`src/rtl/apb_pkg.sv`:
```
// apb_pkg: shared APB direction/state types and the timer slave register map.
package apb_pkg;

   typedef enum logic {READ = 1'b0, WRITE = 1'b1} e_rw;

   typedef enum logic [1:0] {S_IDLE, S_SETUP, S_ACCESS} e_apb_state;

   localparam logic [31:0] CTR_STATUS_ADDR = 32'd0;
   localparam logic [31:0] CTR_GOAL_ADDR   = 32'd1;
   localparam logic [31:0] CTR_CURR_ADDR   = 32'd2;

   localparam int CTR_STATUS_START = 0;
   localparam int CTR_STATUS_STOP  = 1;
   localparam int CTR_STATUS_STATE = 2;
   localparam int CTR_STATE_LEN    = 2;

   typedef enum logic [CTR_STATE_LEN-1:0] {CTR_IDLE, CTR_RUNNING, CTR_STOPPED, CTR_DONE} e_ctr_state;

endpackage

```
`src/rtl/apb_cmd_master.sv`:
```
// apb_cmd_master: single-outstanding APB requester turning valid/ready commands
// into SETUP/ACCESS transfers with a wait-state timeout and a one-cycle response.
module apb_cmd_master
   import apb_pkg::*;
#(
   parameter int addrWidth     = 32,
   parameter int dataWidth     = 8,
   parameter int timeoutCycles = 16
) (
   input  logic                 clk,
   input  logic                 reset,
   input  logic                 req_valid,
   output logic                 req_ready,
   input  logic                 req_write,
   input  logic [addrWidth-1:0] req_addr,
   input  logic [dataWidth-1:0] req_wdata,
   output logic                 rsp_valid,
   output logic [dataWidth-1:0] rsp_rdata,
   output logic                 rsp_err,
   output logic                 rsp_timeout,
   output logic [7:0]           err_count,
   output logic [addrWidth-1:0] paddr,
   output logic                 pwrite,
   output logic                 psel,
   output logic                 penable,
   output logic [dataWidth-1:0] pwdata,
   input  logic [dataWidth-1:0] prdata,
   input  logic                 pready,
   input  logic                 pslverr
);

   localparam int CW = timeoutCycles > 0 ? $clog2(timeoutCycles + 1) : 1;

   e_apb_state           state_q, state_d;
   logic [CW-1:0]        wait_q, wait_d;
   logic [addrWidth-1:0] paddr_q, paddr_d;
   logic                 pwrite_q, pwrite_d;
   logic [dataWidth-1:0] pwdata_q, pwdata_d;
   logic                 rsp_valid_q, rsp_valid_d;
   logic [dataWidth-1:0] rsp_rdata_q, rsp_rdata_d;
   logic                 rsp_err_q, rsp_err_d;
   logic                 rsp_timeout_q, rsp_timeout_d;
   logic [7:0]           err_q, err_d;
   logic                 accept, done, expire;

   assign accept = req_valid && state_q == S_IDLE;
   assign done   = state_q == S_ACCESS && pready;
   // completion takes priority: expiry only counts while pready is low
   assign expire = state_q == S_ACCESS && !pready && timeoutCycles != 0 &&
                   wait_q + 1'b1 == CW'(timeoutCycles);

   always_ff @(posedge clk or posedge reset) begin
      if (reset) state_q <= S_IDLE;
      else state_q <= state_d;
   end

   always_comb begin
      state_d = accept ? S_SETUP :
                state_q == S_SETUP ? S_ACCESS :
                (done || expire) ? S_IDLE : state_q;
   end

   always_comb begin
      req_ready = state_q == S_IDLE;
      psel      = state_q != S_IDLE;
      penable   = state_q == S_ACCESS;
   end

   always_comb begin
      wait_d        = (state_q == S_ACCESS && !pready && !expire) ? wait_q + 1'b1 : '0;
      paddr_d       = accept ? req_addr : paddr_q;
      pwrite_d      = accept ? req_write : pwrite_q;
      pwdata_d      = accept ? req_wdata : pwdata_q;
      rsp_valid_d   = done || expire;
      rsp_rdata_d   = (done && !pwrite_q) ? prdata : rsp_valid_d ? '0 : rsp_rdata_q;
      rsp_err_d     = done ? pslverr : expire ? 1'b1 : rsp_err_q;
      rsp_timeout_d = done ? 1'b0 : expire ? 1'b1 : rsp_timeout_q;
      err_d         = (rsp_valid_d && rsp_err_d && err_q != 8'hFF) ? err_q + 8'd1 : err_q;
   end

   always_ff @(posedge clk or posedge reset) begin
      if (reset) begin
         wait_q        <= '0;
         paddr_q       <= '0;
         pwrite_q      <= 1'b0;
         pwdata_q      <= '0;
         rsp_valid_q   <= 1'b0;
         rsp_rdata_q   <= '0;
         rsp_err_q     <= 1'b0;
         rsp_timeout_q <= 1'b0;
         err_q         <= '0;
      end else begin
         wait_q        <= wait_d;
         paddr_q       <= paddr_d;
         pwrite_q      <= pwrite_d;
         pwdata_q      <= pwdata_d;
         rsp_valid_q   <= rsp_valid_d;
         rsp_rdata_q   <= rsp_rdata_d;
         rsp_err_q     <= rsp_err_d;
         rsp_timeout_q <= rsp_timeout_d;
         err_q         <= err_d;
      end
   end

   assign paddr       = paddr_q;
   assign pwrite      = pwrite_q;
   assign pwdata      = pwdata_q;
   assign rsp_valid   = rsp_valid_q;
   assign rsp_rdata   = rsp_rdata_q;
   assign rsp_err     = rsp_err_q;
   assign rsp_timeout = rsp_timeout_q;
   assign err_count   = err_q;

endmodule
```
`config.mk`:
```
export PLATFORM = ihp-sg13g2
export DESIGN_NAME = apb_cmd_master
export DESIGN_NICKNAME = d
export VERILOG_FILES = /design/src/rtl/apb_pkg.sv /design/src/rtl/apb_cmd_master.sv
export SDC_FILE = /design/constraint.sdc
export NUM_CORES = 1
export LEC_CHECK = 0
export BUFFER_PORTS_ARGS = -buffer_cell sg13g2_buf_2
export CORE_ASPECT_RATIO = 2
export CORE_UTILIZATION = 49
export DETAILED_ROUTE_END_ITERATION = 8
export HOLD_SLACK_MARGIN = 0.03
export MAX_ROUTING_LAYER = Metal4
export PLACE_DENSITY_LB_ADDON = 0.1
export SYNTH_ARGS = -nofsm -noshare
export SYNTH_HDL_FRONTEND = slang
export SYNTH_SLANG_ARGS = --single-unit
```
`constraint.sdc`:
```
create_clock -name clk -period 1.95 [get_ports clk]
set_input_delay 0.195 -clock clk [delete_from_list [all_inputs] [get_ports clk]]
set_output_delay 0.195 -clock clk [all_outputs]
set_load 0.1 [all_outputs]
```
`ihp-sg13g2_excerpts/config.mk`:
```
# Excerpt of ihp-sg13g2/config.mk
# A value set with ?= is a default, which the design's own settings replace.
export DONT_USE_CELLS += \
sg13g2_lgcp_1 \
sg13g2_sighold \
sg13g2_slgcp_1 \
sg13g2_dfrbp_2
export IO_PLACER_V ?= Metal2
export IO_PLACER_H ?= Metal3
export CORE_MARGIN ?= 17.5
export PLACE_DENSITY ?= 0.65
export MIN_ROUTING_LAYER    ?= Metal2
export MAX_ROUTING_LAYER    ?= Metal5
```
`ihp-sg13g2_excerpts/tech.lef`:
```
# Excerpt of ihp-sg13g2/lef/sg13g2_tech.lef
LAYER Metal2
  TYPE ROUTING ;
  DIRECTION VERTICAL ;
  PITCH 0.48 ;
  WIDTH 0.20 ;
END Metal2
LAYER Metal3
  TYPE ROUTING ;
  DIRECTION HORIZONTAL ;
  PITCH 0.42 ;
  WIDTH 0.20 ;
END Metal3
LAYER Metal4
  TYPE ROUTING ;
  DIRECTION VERTICAL ;
  PITCH 0.48 ;
  WIDTH 0.20 ;
END Metal4
LAYER Metal5
  TYPE ROUTING ;
  DIRECTION HORIZONTAL ;
  PITCH 0.42 ;
  WIDTH 0.20 ;
END Metal5
# Excerpt of ihp-sg13g2/lef/sg13g2_stdcell.lef
SITE CoreSite
  CLASS CORE ;
  SIZE 0.48 BY 3.78 ;
END CoreSite
```
`ihp-sg13g2_excerpts/setRC.tcl`:
```
# Excerpt of ihp-sg13g2/setRC.tcl
# kohm/um and pF/um, for estimates until the routed wires are extracted.
set_layer_rc -layer Metal2 -resistance 2.53519E-03 -capacitance 1.69121E-04
set_layer_rc -layer Metal3 -resistance 1.54329E-03 -capacitance 1.82832E-04
set_layer_rc -layer Metal4 -resistance 6.31424E-04 -capacitance 1.66454E-04
set_layer_rc -layer Metal5 -resistance 6.84051E-04 -capacitance 8.57431E-05
set_wire_rc -signal -resistance 2.07259E-03 -capacitance 1.73072E-04
set_wire_rc -clock -resistance 2.48603E-03 -capacitance 1.44812E-04
```
`ihp-sg13g2_excerpts/cells.lib`:
```
/* An excerpt, not the whole library; the values are those that the flow read. It holds, for a
   selection of cell families, the type with the most instances after synthesis of the first run.
   Some cells of the worst setup path after synthesis of the first run are included. Delay tables
   are given for some arcs of that path. Where several tables fit an arc's edges, the slowest sets
   its delay; tables that set no delay on this path are left out. Other cells, attributes and tables
   are omitted. */
/* ihp-sg13g2/lib/sg13g2_stdcell_typ_1p20V_25C.lib */
library (sg13g2_stdcell_typ_1p20V_25C) {
  delay_model : table_lookup;
  capacitive_load_unit (1,pf);
  leakage_power_unit : "1pW";
  time_unit : "1ns";
  voltage_unit : "1V";
  nom_temperature : 25;
  nom_voltage : 1.2;
  operating_conditions (sg13g2_stdcell_typ_1p20V_25C) {
    process : 1;
    temperature : 25;
    voltage : 1.2;
  }
  lu_table_template (TIMING_DELAY_7x7ds1) {
    variable_1 : input_net_transition;
    variable_2 : total_output_net_capacitance;
  }
  cell (sg13g2_and2_1) {
    area : 9.072;
    cell_leakage_power : 137.61;
    pin (X) {
      direction : "output";
      function : "(A*B)";
    }
    pin (A) {
      direction : "input";
      capacitance : 0.00254256;
      rise_capacitance : 0.00254437;
      fall_capacitance : 0.00254074;
    }
    pin (B) {
      direction : "input";
      capacitance : 0.00253612;
      rise_capacitance : 0.0025895;
      fall_capacitance : 0.00248274;
    }
  }
  cell (sg13g2_dfrbpq_1) {
    area : 48.9888;
    cell_leakage_power : 510.516;
    pin (Q) {
      direction : "output";
      function : "IQ";
    }
    pin (CLK) {
      direction : "input";
      capacitance : 0.00276968;
      rise_capacitance : 0.00296935;
      fall_capacitance : 0.00253673;
    }
    pin (D) {
      direction : "input";
      capacitance : 0.00141962;
      rise_capacitance : 0.00140953;
      fall_capacitance : 0.00142972;
    }
    pin (RESET_B) {
      direction : "input";
      capacitance : 0.00508666;
      rise_capacitance : 0.00509659;
      fall_capacitance : 0.00507838;
    }
    ff (IQ,IQN) {
      clear : "RESET_B'";
      clocked_on : "CLK";
      next_state : "D";
    }
  }
  cell (sg13g2_mux2_1) {
    area : 18.144;
    cell_leakage_power : 246.339;
    pin (X) {
      direction : "output";
      function : "(!S*A0)+(S*A1)";
      timing () {
        related_pin : "S";
        timing_sense : negative_unate;
        timing_type : combinational;
        when : "(A0 * !A1)";
        cell_fall (TIMING_DELAY_7x7ds1) {
          index_1 ("0.0186, 0.0966, 0.174, 0.3294, 0.6408, 1.263, 2.5074");
          index_2 ("0.001, 0.0234, 0.039, 0.0648, 0.108, 0.18, 0.3");
          values ( \
            "0.138607, 0.204684, 0.240811, 0.299048, 0.395457, 0.555442, 0.821987", \
            "0.171992, 0.237997, 0.274246, 0.332492, 0.428918, 0.58914, 0.855724", \
            "0.193266, 0.259153, 0.295551, 0.353757, 0.450214, 0.610351, 0.876965", \
            "0.223782, 0.289763, 0.326061, 0.384371, 0.480781, 0.640974, 0.90745", \
            "0.268417, 0.334422, 0.370815, 0.429111, 0.525507, 0.685743, 0.952196", \
            "0.330238, 0.396961, 0.433315, 0.491585, 0.588106, 0.748273, 1.01484", \
            "0.412935, 0.481315, 0.517845, 0.576458, 0.672935, 0.833431, 1.0999" \
          );
        }
      }
    }
    pin (A0) {
      direction : "input";
      capacitance : 0.00278055;
      rise_capacitance : 0.00282301;
      fall_capacitance : 0.00273808;
    }
    pin (A1) {
      direction : "input";
      capacitance : 0.00288461;
      rise_capacitance : 0.0029269;
      fall_capacitance : 0.00284232;
    }
    pin (S) {
      direction : "input";
      capacitance : 0.00505031;
      rise_capacitance : 0.00509659;
      fall_capacitance : 0.00500403;
    }
  }
  cell (sg13g2_nand2_1) {
    area : 7.2576;
    cell_leakage_power : 81.2456;
    pin (Y) {
      direction : "output";
      function : "!(A*B)";
    }
    pin (A) {
      direction : "input";
      capacitance : 0.00288593;
      rise_capacitance : 0.00292764;
      fall_capacitance : 0.00284422;
    }
    pin (B) {
      direction : "input";
      capacitance : 0.00297812;
      rise_capacitance : 0.00309603;
      fall_capacitance : 0.0028602;
    }
  }
  cell (sg13g2_nand2_2) {
    area : 10.8864;
    pin (Y) {
      direction : "output";
      function : "!(A*B)";
      timing () {
        related_pin : "B";
        timing_sense : negative_unate;
        timing_type : combinational;
        cell_rise (TIMING_DELAY_7x7ds1) {
          index_1 ("0.0186, 0.0966, 0.174, 0.3294, 0.6408, 1.263, 2.5074");
          index_2 ("0.001, 0.0468, 0.078, 0.1296, 0.216, 0.36, 0.6");
          values ( \
            "0.0246127, 0.0903247, 0.133784, 0.205462, 0.325464, 0.525477, 0.858124", \
            "0.0487727, 0.133504, 0.17829, 0.250165, 0.370137, 0.570481, 0.902809", \
            "0.0611994, 0.168046, 0.21761, 0.292105, 0.412426, 0.612261, 0.945095", \
            "0.0776601, 0.22231, 0.28416, 0.370306, 0.49817, 0.700453, 1.03333", \
            "0.0970966, 0.301209, 0.384331, 0.496352, 0.649772, 0.871069, 1.21215", \
            "0.117837, 0.402762, 0.52099, 0.672913, 0.87744, 1.15228, 1.53852", \
            "0.135257, 0.528177, 0.697817, 0.918504, 1.20165, 1.57283, 2.06489" \
          );
        }
      }
    }
    pin (A) {
      direction : "input";
      capacitance : 0.00559162;
      rise_capacitance : 0.00568422;
      fall_capacitance : 0.00549903;
    }
    pin (B) {
      direction : "input";
      capacitance : 0.00571313;
      rise_capacitance : 0.00595231;
      fall_capacitance : 0.00547395;
    }
  }
}
```
# Cells and area after synthesis of the first run, for the excerpt's cell types
# synth_cells_by_type
lib_cell	count	total_area_um2
dfrbpq_1	67	3282.2
mux2_1	45	816.5
and2_1	10	90.7
nand2_1	10	72.6
nand2_2	1	10.9
other types (21)	60	600.5
total	193	4873.4

# Cell delays on the worst setup path before layout of the first run
# OpenSTA, ideal clock, no wires.
# synth_path_start
path_kind	reg-to-reg
launch_clk_at_ns	0.0000
# synth_path_arcs
lib_cell	arc	edges	input_transition_ns	load_pF	cell_delay_ns	t_out_ns
dfrbpq_1	CLK to Q	rise to rise	0.0000	0.0142	0.1858	0.1858
or2_1	B to X	rise to rise	0.0679	0.1055	0.3675	0.5533
inv_1	A to Y	rise to fall	0.4327	0.1055	0.4898	1.0431
nand2_2	B to Y	fall to rise	0.3898	0.0208	0.1491	1.1922
buf_2	A to X	rise to rise	0.1190	0.0510	0.1780	1.3702
mux2_1	S to X	rise to fall	0.1132	0.0014	0.1778	1.5480
# synth_capture
arrival_time_ns	1.5480
required_time_ns	1.8238
path_slack_ns	0.2758

==> impl_results.md, run 1 <==
* Status: finished, violations left
* Failing checks: fanout limit
* Die Wd at 106 um
* Internal power at 4.02 mW
* TritonCTS buffer count at 17
* VDD IR max at 7790 uV
* Reg-to-reg endpoint: paddr[9]
* Vias in the first global route at 2110
* Main area contributors after synthesis: dfrbpq_1 67%, mux2_1 17%, a21o_1 2.3%
* Well tap count at 0
* R2r setup slk at 730 ps
* Minimum clock period at 1300 ps
* Die Height at 176 um
* Root Driver: buf_4
* Synthesized area per cell at 25.3 um^2
* Drt total wl at 10400 um
* Metal4 Wirelength at 33 um
* Initial detailed-routing violation count at 71
* Setup Viol. Count Final at 0
* CTS tree: done
* R2R Path Start: state_q[1]
* Routed WL per cell at 28.5 um
* Final Hold Fails at 0
* Max-fanout violation count at 1
* WHS at 55.3 ps
* DR vias at 1939
* First-pass GRT wire length at 15100 um
* Worst Path Required at 1750 ps
* Power share of the clock group at 14.6%
* Largest net degree at the start of global routing at 17
* RSZ-0062 raised after global routing: false
* Fin Setup TNS at 0 ps
* Routed Antenna Nets at 0
* Metal3 wire length at 3960 um
* Final worst-path cycle share at 66.5%
* Routability Congestion at 0.706
* P&R area growth vs syn at 36.8%
* DRC Markers at 0
* CP arrival at 1100 ps
* Crit path max fanout at 7
* Std-Cell Rows at 36
* Sw frac at 42.7%
* Hold WC Path Type: primary input to register
* Crit start category: register
* Crit. End Element: primary output
* Io pins at 117
* Total Routing Usage GR at 10.9%
* Seq/Total Area, Yosys at 67.4%
* Slew Viols, Final at 0
* Overflow after GRT at 0
* Core Box Area at 9540 um^2
* Skew-Pair Late Insertion Delay at 330 ps
* Fmax achieved at 0.772 GHz
* WHS Path Cells at 2
* H-tree depth at 4
* Cell area after synthesis at 4870 um^2
* Warnings, synthesis at 1
* Skew final at 5.68 ps
* DP HPWL at 8210 um
* Fin nets at 406
* Initial antenna violation count at 0
* Layout cell share with drive strength beyond 1 at 38.0%
* 1st-pass router iterations at 4
* Final core occ at 69.9%
* Cells on worst reg2reg path at 6
* Metal2 WL at 6370 um
* Seq pwr share at 40.9%
* Seq cells post-synth at 67
* Initial Utilization at 51.1%
* Post-CTS Resized at 0
* Syn_nets at 247
* Cell count after synthesis at 193
* CTS Sinks at 67
* P per Cell Area at 1050 nW/um^2
* Die area at 18600 um^2
* Hold Startpoint: req_addr[15]
* Maxcap violations at 0
* Synth cell types at 26
* Max Buffers Root-to-Sink at 2
* Worst-margin pin slew at 319 ps
* Worst-path clk slew at 30 ps
* Crit path kind: register to primary output
* Comb power frac at 44.6%
* Sw power at 3.00 mW
* Min-Delay Endpoint: paddr[15]
* Port buffer count at 116
* Antenna cell count at 0
* Area leader, netlist: dfrbpq_1
* Worst-case headroom to the max-slew limit at 87.3%
* P_leak at 227 nW
* Drt via density at 5.34
* Area share of the largest cell type after synthesis at 67.4%
-- worst max path at each step --
stage               startpoint        end  slack (ps)
CTS                 state_q[0]    penable         630
global route        state_q[0]    penable         560
global placement    state_q[1]  pwdata[2]         780
finish              state_q[0]    penable         650
detailed placement  state_q[1]  paddr[28]         730
floorplan           state_q[1]     pwrite         280
-- timing repair --
item                                   in CTS  in global routing
endpoints found under the hold margin       1                 11
setup buffers                               0                  0
hold buffers                                1                 11
-- synth_stat cells --
cell type	number
a21o_1	9
a21oi_1	3
a22oi_1	2
and2_1	10
and4_1	1
buf_1	1
buf_2	4
dfrbpq_1	67
inv_1	8
mux2_1	45
nand2_1	10
nand2_2	1
nand2b_1	2
nand2b_2	1
nand3_1	1
nand3b_1	1
nand4_1	2
nor2_1	9
nor3_1	4
nor4_1	2
nor4_2	1
o21ai_1	1
or2_1	2
or3_2	1
xnor2_1	1
xor2_1	4
-- final cells by class --
type                            count  area [um^2]
Clock buffer                       17          392
Clock inverter                     13         70.8
Fill cell                         444         2870
Inverter                            8         43.5
Multi-Input combinational cell    113         1500
Sequential cell                    67         3280
Timing Repair Buffer              145         1370
-- metrics by stage --
step / power, mW / area [um^2] / setup slack [ps] / cells
2_1_floorplan: 5.36 / 4870 / 276 / 193
3_3_place_gp: 5.99 / 6010 / 780 / 321
3_5_place_dp: 6.02 / 6010 / 735 / 321
4_1_cts: 7.05 / 6490 / 630 / 352
5_1_grt: 7.26 / 6670 / 560 / 363
6_report: 7.01 / 6670 / 654 / 363
-- worst max-delay path, cell delays in order, from the launching register on --
cell,delay (ps)
dfrbpq_1,190
nand2b_2,150
inv_1,170
buf_2,260
-- layout by cell type, fill, tap and decap left out, drive strengths merged --
master,count
a21o,9
a21oi,3
a22oi,2
and2,10
and4,1
buf,150
dfrbpq,67
dlygate4sd3,12
inv,21
mux2,45
nand2,11
nand2b,3
nand3,1
nand3b,1
nand4,2
nor2,9
nor3,4
nor4,3
o21ai,1
or2,2
or3,1
xnor2,1
xor2,4
-- logic make-up after synthesis --
family                 share of synthesized area (%)
multiplexers                                    16.8
XOR/XNOR                                        1.49
buffers and inverters                           1.79
AND/OR/NAND/NOR                                 9.08
AO/OA/AOI/OAI                                   3.54
flip-flops                                      67.4
-- sequential cells by signal (all words and copies together), names as in the netlist --
name	cells
rsp_err	1
rsp_valid	1
rsp_timeout	1
err_count	8
paddr	32
wait_q	5
pwrite	1
rsp_rdata	8
state_q	2
pwdata	8
-- metal layers --
layer	part of all wire (%)	GRT usage [%]	up-vias
Metal1	-	-	1051
Metal5	0	-	-
Metal2	61	21.9	877
Metal4	0.32	0	0
Metal3	38	10.7	11
-- power groups by stage --
stage	sequential, mW	clock (mW)	combinational (mW)
final	2.87	1.02	3.13
after detailed placement	2.89	0	3.13
after floorplan	4.70	0	0.667
after global routing	2.93	1.10	3.23
after global placement	2.89	0	3.10
after CTS	2.88	1.04	3.13
Power figures use the tool's default switching activity.
==> run 2, diff against run 1 <==
==> constraint.sdc (replaced) <==
create_clock -name clk -period 1.4 [get_ports clk]
set_input_delay 0.14 -clock clk [delete_from_list [all_inputs] [get_ports clk]]
set_output_delay 0.14 -clock clk [all_outputs]
set_load 0.1 [all_outputs]
==> impl_results.md, run 2 (synthesis gave the netlist of run 1 again) <==
* Status: finished, violations left
* Failing checks: fanout limit
* Worst-margin pin slew at 333 ps (+14.7 ps)
* Fmax achieved at 0.829 GHz
* Antenna cell count at 0 (unchanged)
* Std-Cell Rows at 36 (unchanged)
* Well tap count at 0 (unchanged)
* Worst-path clk slew at 30 ps (about the same)
* Overflow after GRT at 0 (unchanged)
* Crit start category: register
* Comb power frac at 45.2% (+0.6 points)
* P&R area growth vs syn at 50.8%
* Die area at 18600 um^2 (unchanged)
* Slew Viols, Final at 0 (unchanged)
* Cts hold-fix bufs at 52 (+51)
* Fill cells at 354 (-20%)
* Minimum clock period at 1210 ps
* Sw frac at 42.5% (-0.18 points)
* R2r setup slk at 250 ps (-480 ps)
* Layout cell share with drive strength beyond 1 at 35.2% (-2.8 points)
* Drt total wl at 11000 um (+6.3%)
* Crit path max fanout at 7 (unchanged)
* Die Height at 176 um (unchanged)
* Initial Utilization at 51.1% (unchanged)
* Initial antenna violation count at 0 (unchanged)
* Power share of the clock group at 14.4% (-0.2 points)
* Register Area at 3280 um^2 (unchanged)
* Skew-Pair Late Insertion Delay at 330 ps (about the same)
* Fin Setup TNS at 0 ps (unchanged)
* Worst-case headroom to the max-slew limit at 86.7% (-0.58 points)
* Hold WC Path Type: primary input to async pin
* Drt via density at 5.18 (-2.9%)
* Vias in the first global route at 2300 (+9.0%)
* Crit. End Element: primary output
* Routed WL per cell at 27.1 um (-4.9%)
* Largest net degree at the start of global routing at 17 (unchanged)
* Sw power at 4.19 mW (+40%)
* Die Wd at 106 um (unchanged)
* DP HPWL at 7940 um (-3.2%)
* Fin nets at 449 (+11%)
* Post-route setup slack at 193 ps (-461 ps)
* Seq pwr share at 40.5% (-0.4 points)
* Post-CTS Resized at 0 (unchanged)
* Final worst-path cycle share at 86.2%
* CTS tree: done
* Root Driver: buf_4
* Worst Path Required at 1260 ps (-490 ps)
* Routability Congestion at 0.718 (+1.8%)
* TritonCTS buffer count at 17 (unchanged)
* Routed Antenna Nets at 0 (unchanged)
* Final core occ at 77.1% (+7.2 points)
* CP arrival at 1070 ps (-30 ps)
* Crit path kind: register to primary output
* Commonest cells after routing, fill and taps aside: 119 x buf_2, 67 x dfrbpq_1, 52 x dlygate4sd3_1
* DR vias at 2105 (+8.6%)
* Skew final at 4.30 ps (-1.38 ps)
* Io pins at 117 (unchanged)
* Total Routing Usage GR at 12.0% (+1.1 points)
* Port buffer count at 116 (unchanged)
* Post-Place Cells at 324 (+0.93%)
* Core Box Area at 9540 um^2 (unchanged)
* 1st-pass router iterations at 4 (unchanged)
* Final Hold Fails at 0 (unchanged)
* Max Buffers Root-to-Sink at 2 (unchanged)
* CTS Sinks at 67 (unchanged)
* First-pass GRT wire length at 16700 um (+11%)
* Setup Viol. Count Final at 0 (unchanged)
* DRC Markers at 0 (unchanged)
* Max FFs per register at 32 (unchanged)
* P per Cell Area at 1340 nW/um^2 (+28%)
* Initial detailed-routing violation count at 70 (-1.4%)
* Commonest non-fill, non-tap cell in the layout: buf_2
* Internal power at 5.67 mW (+41%)
* P_leak at 211 nW (-7.1%)
* RSZ-0062 raised after global routing: false
* VDD IR max at 23600 uV (+200%)
* Post-route insts no fill at 406 (+12%)
* Max-fanout violation count at 1 (unchanged)
* H-tree depth at 4 (unchanged)
* Maxcap violations at 0 (unchanged)
* Pre-CTS setup slack at 261 ps (-474 ps)
* # Post-CTS Setup Buffers at 0 (unchanged)
* Multi-input combinational cell area at 1510 um^2 (+0.12%)
run 2: changes by cell type in the layout (fill, tap and decap cells not counted):
cell           previous run  this run
inv_2                     0         2
dlygate4sd3_1            12        52
inv_1                    21        19
buf_2                   117       119
or2_1                     2         1
buf_1                    16        17
or2_2                     0         1
run 2: power by group through the flow:
stage | Sequential [mW] | Clock (mW) | Combinational, mW
finish | 3.99 | 1.42 | 4.45
global route | 4.07 | 1.52 | 4.61
CTS | 3.99 | 1.44 | 4.46
detailed placement | 4.01 | 0 | 4.37
global placement | 4.01 | 0 | 4.35
floorplan | 6.54 | 0 | 0.934
run 2: final timing paths:
path                                  start            to  depth (start not counted)
worst max-delay path             state_q[0]       penable                          3
max in group asynchronous             reset  err_count[5]                          4
worst min register to register  rsp_timeout   rsp_timeout                          2
min in group clk                rsp_timeout   rsp_timeout                          2
worst min-delay path                  reset      paddr[7]                          2
worst max register to register    wait_q[0]  err_count[5]                          4
run 2: metrics by stage:
| stage | hold slack [ps] | cell area [um^2] | total power, mW |
|---|---|---|---|
| floorplan | 213 | 4880 | 7.47 |
| global placement | 277 | 6040 | 8.35 |
| detailed placement | 276 | 6040 | 8.38 |
| CTS | 59.4 | 7350 | 9.89 |
| global route | 40.7 | 7350 | 10.2 |
| finish | 60.8 | 7350 | 9.86 |
run 2: layout make-up:
cell class	instances	share of cell area, %
multi-input combinational	113	20.5
sequential	67	44.7
inverter	8	0.642
clock inverter	13	0.963
clock buffer	17	5.33
timing repair buffer	188	27.9
run 2: metal layers:
metal	share of wire [%]	wire, um	global-route usage (%)	vias to the layer above
Metal5	0	0	-	-
Metal4	2.3	257	0.204	0
Metal2	61	6720	24.5	928
Metal1	-	-	-	1138
Metal3	37	4040	11.5	39
run 2: critical path: stages, from the launching register on:
cell and delay (ps):
dfrbpq_1 190, nand2b_2 150, inv_1 140, buf_2 250
==> run 3, diff against run 2 <==
--- a/config.mk
+++ b/config.mk
@@ -7,7 +7,7 @@
 export LEC_CHECK = 0
 export BUFFER_PORTS_ARGS = -buffer_cell sg13g2_buf_2
 export CORE_ASPECT_RATIO = 2
-export CORE_UTILIZATION = 49
+export CORE_UTILIZATION = 25
 export DETAILED_ROUTE_END_ITERATION = 8
 export HOLD_SLACK_MARGIN = 0.03
 export MAX_ROUTING_LAYER = Metal4
==> impl_results.md, run 3 (synthesis gave the netlist of run 1 again) <==
* Status: finished, violations left
* Failing checks: fanout limit
* Pre-CTS setup slack at 276 ps (+15.1 ps)
* Die area at 31100 um^2 (+67%)
* Skew final at 11.8 ps (+7.54 ps)
* VDD IR max at 10700 uV (-55%)
* Minimum clock period at 1190 ps (-14.6 ps)
* Fin area at 7630 um^2 (+3.9%)
* Max FFs per register at 32 (unchanged)
* TritonCTS buffer count at 17 (unchanged)
* DRC Markers at 0 (unchanged)
* Register Area at 3280 um^2 (unchanged)
* 1st-pass router iterations at 4 (unchanged)
* Multi-input combinational cell area at 1510 um^2 (unchanged)
* Max Buffers Root-to-Sink at 2 (unchanged)
* Crit. End Element: primary output
* Worst-case headroom to the max-slew limit at 87.5% (+0.79 points)
* Fin nets at 444 (-1.1%)
* Slew Viols, Final at 0 (unchanged)
* Well tap count at 0 (unchanged)
* Total Routing Usage GR at 7.27% (-4.7 points)
* Max-fanout violation count at 1 (unchanged)
* Fin Setup TNS at 0 ps (unchanged)
* Core Box Area at 19000 um^2 (+99%)
* Die Wd at 134 um (+27%)
* Commonest non-fill, non-tap cell in the layout: buf_2
* Crit path kind: register to primary output
* Routed WL per cell at 28.4 um (+4.6%)
* First-pass GRT wire length at 16700 um (about the same)
* Die Height at 232 um (+32%)
* Worst-path clk slew at 30 ps (about the same)
* Setup Viol. Count Final at 0 (unchanged)
* P_leak at 775 nW (+270%)
* Hold WC Path Type: primary input to register
* Post-route insts no fill at 401 (-1.2%)
* Worst-margin pin slew at 314 ps (-19.8 ps)
* Drt via density at 5.03 (-2.9%)
* Overflow after GRT at 0 (unchanged)
* CP arrival at 1050 ps (-20 ps)
* Cells on worst reg2reg path at 4 (unchanged)
* Vias in the first global route at 2238 (-2.7%)
* Crit start category: register
* Post-Place Cells at 325 (+0.31%)
* DR vias at 2018 (-4.1%)
* # Post-CTS Setup Buffers at 0 (unchanged)
* Final Hold Fails at 0 (unchanged)
* CTS Sinks at 67 (unchanged)
* P&R area growth vs syn at 56.6%
* Commonest cells after routing, fill and taps aside: 124 x buf_2, 67 x dfrbpq_1, 46 x dlygate4sd3_1
* Antenna cell count at 0 (unchanged)
* Initial detailed-routing violation count at 113 (+61%)
* Fmax achieved at 0.839 GHz (+1.2%)
* Post-route setup slack at 208 ps (+14.6 ps)
* R2r setup slk at 270 ps (+20 ps)
* Std-Cell Rows at 51 (+42%)
* Routability Congestion at 0.689 (-4.1%)
* Largest net degree at the start of global routing at 17 (unchanged)
* Total power at 10.9 mW (+10%)
* CTS tree: done
* Initial antenna violation count at 0 (unchanged)
* WHS Path Cells at 2
* RSZ-0062 raised after global routing: false
* Root Driver: buf_8
* Crit path max fanout at 7 (unchanged)
* Initial Utilization at 25.7% (-25 points)
* Port buffer count at 116 (unchanged)
* Post-CTS Resized at 0 (unchanged)
* Routed Antenna Nets at 0 (unchanged)
* Drt total wl at 11400 um (+3.3%)
* Placed cell areas at 6060 um^2 (+0.39%)
* Layout cell share with drive strength beyond 1 at 37.2% (+1.9 points)
* Io pins at 117 (unchanged)
* DP HPWL at 8950 um (+13%)
* Maxcap violations at 0 (unchanged)
* Final worst-path cycle share at 85.2% (-1.0 points)
* Worst Path Required at 1260 ps (about the same)
* Fill cells at 1163 (+230%)
* Skew-Pair Late Insertion Delay at 300 ps (-30 ps)
* H-tree depth at 4 (unchanged)
* P per Cell Area at 1420 nW/um^2 (+6.0%)
* Cts hold-fix bufs at 35 (-33%)
run 3: stage by stage:
step / utilization [%] / hold slack (ps)
3_5_place_dp: 32.0 / 274
2_1_floorplan: - / 213
5_1_grt: 40.2 / 31.5
3_3_place_gp: 32.0 / 280
4_1_cts: 39.3 / 30.3
6_report: 40.2 / 46.4
run 3: final timing paths:
check / start / endpoint
worst max-delay path: state_q[0] / penable
worst min-delay path: req_addr[21] / paddr[21]
worst max register to register: wait_q[0] / err_count[3]
worst min register to register: rsp_timeout / rsp_timeout
max in group asynchronous: reset / rsp_rdata[5]
min in group asynchronous: reset / state_q[0]
run 3: area by class of cell:
cell class | count | share of cell area, %
clock buffer | 17 | 9.82
sequential | 67 | 43.0
clock inverter | 13 | 0.927
multi-input combinational | 113 | 19.7
inverter | 8 | 0.618
timing repair buffer | 183 | 25.9
run 3: worst max-delay path, cell delays in order (launching register included):
cell and delay (ps):
dfrbpq_1 190, nand2b_2 160, inv_1 140, buf_2 260
run 3: per-layer routing:
metal	global-route usage (%)	up-vias	wire length [um]
Metal3	7.74	2	4530
Metal4	0	0	26
Metal5	-	-	0
Metal1	-	1131	-
Metal2	13.9	885	6820
run 3: where the power goes:
| group | switching, mW | internal (mW) |
|---|---|---|
| Combinational | 3.36 | 1.09 |
| Sequential | 0.291 | 3.69 |
| Clock | 0.681 | 1.74 |
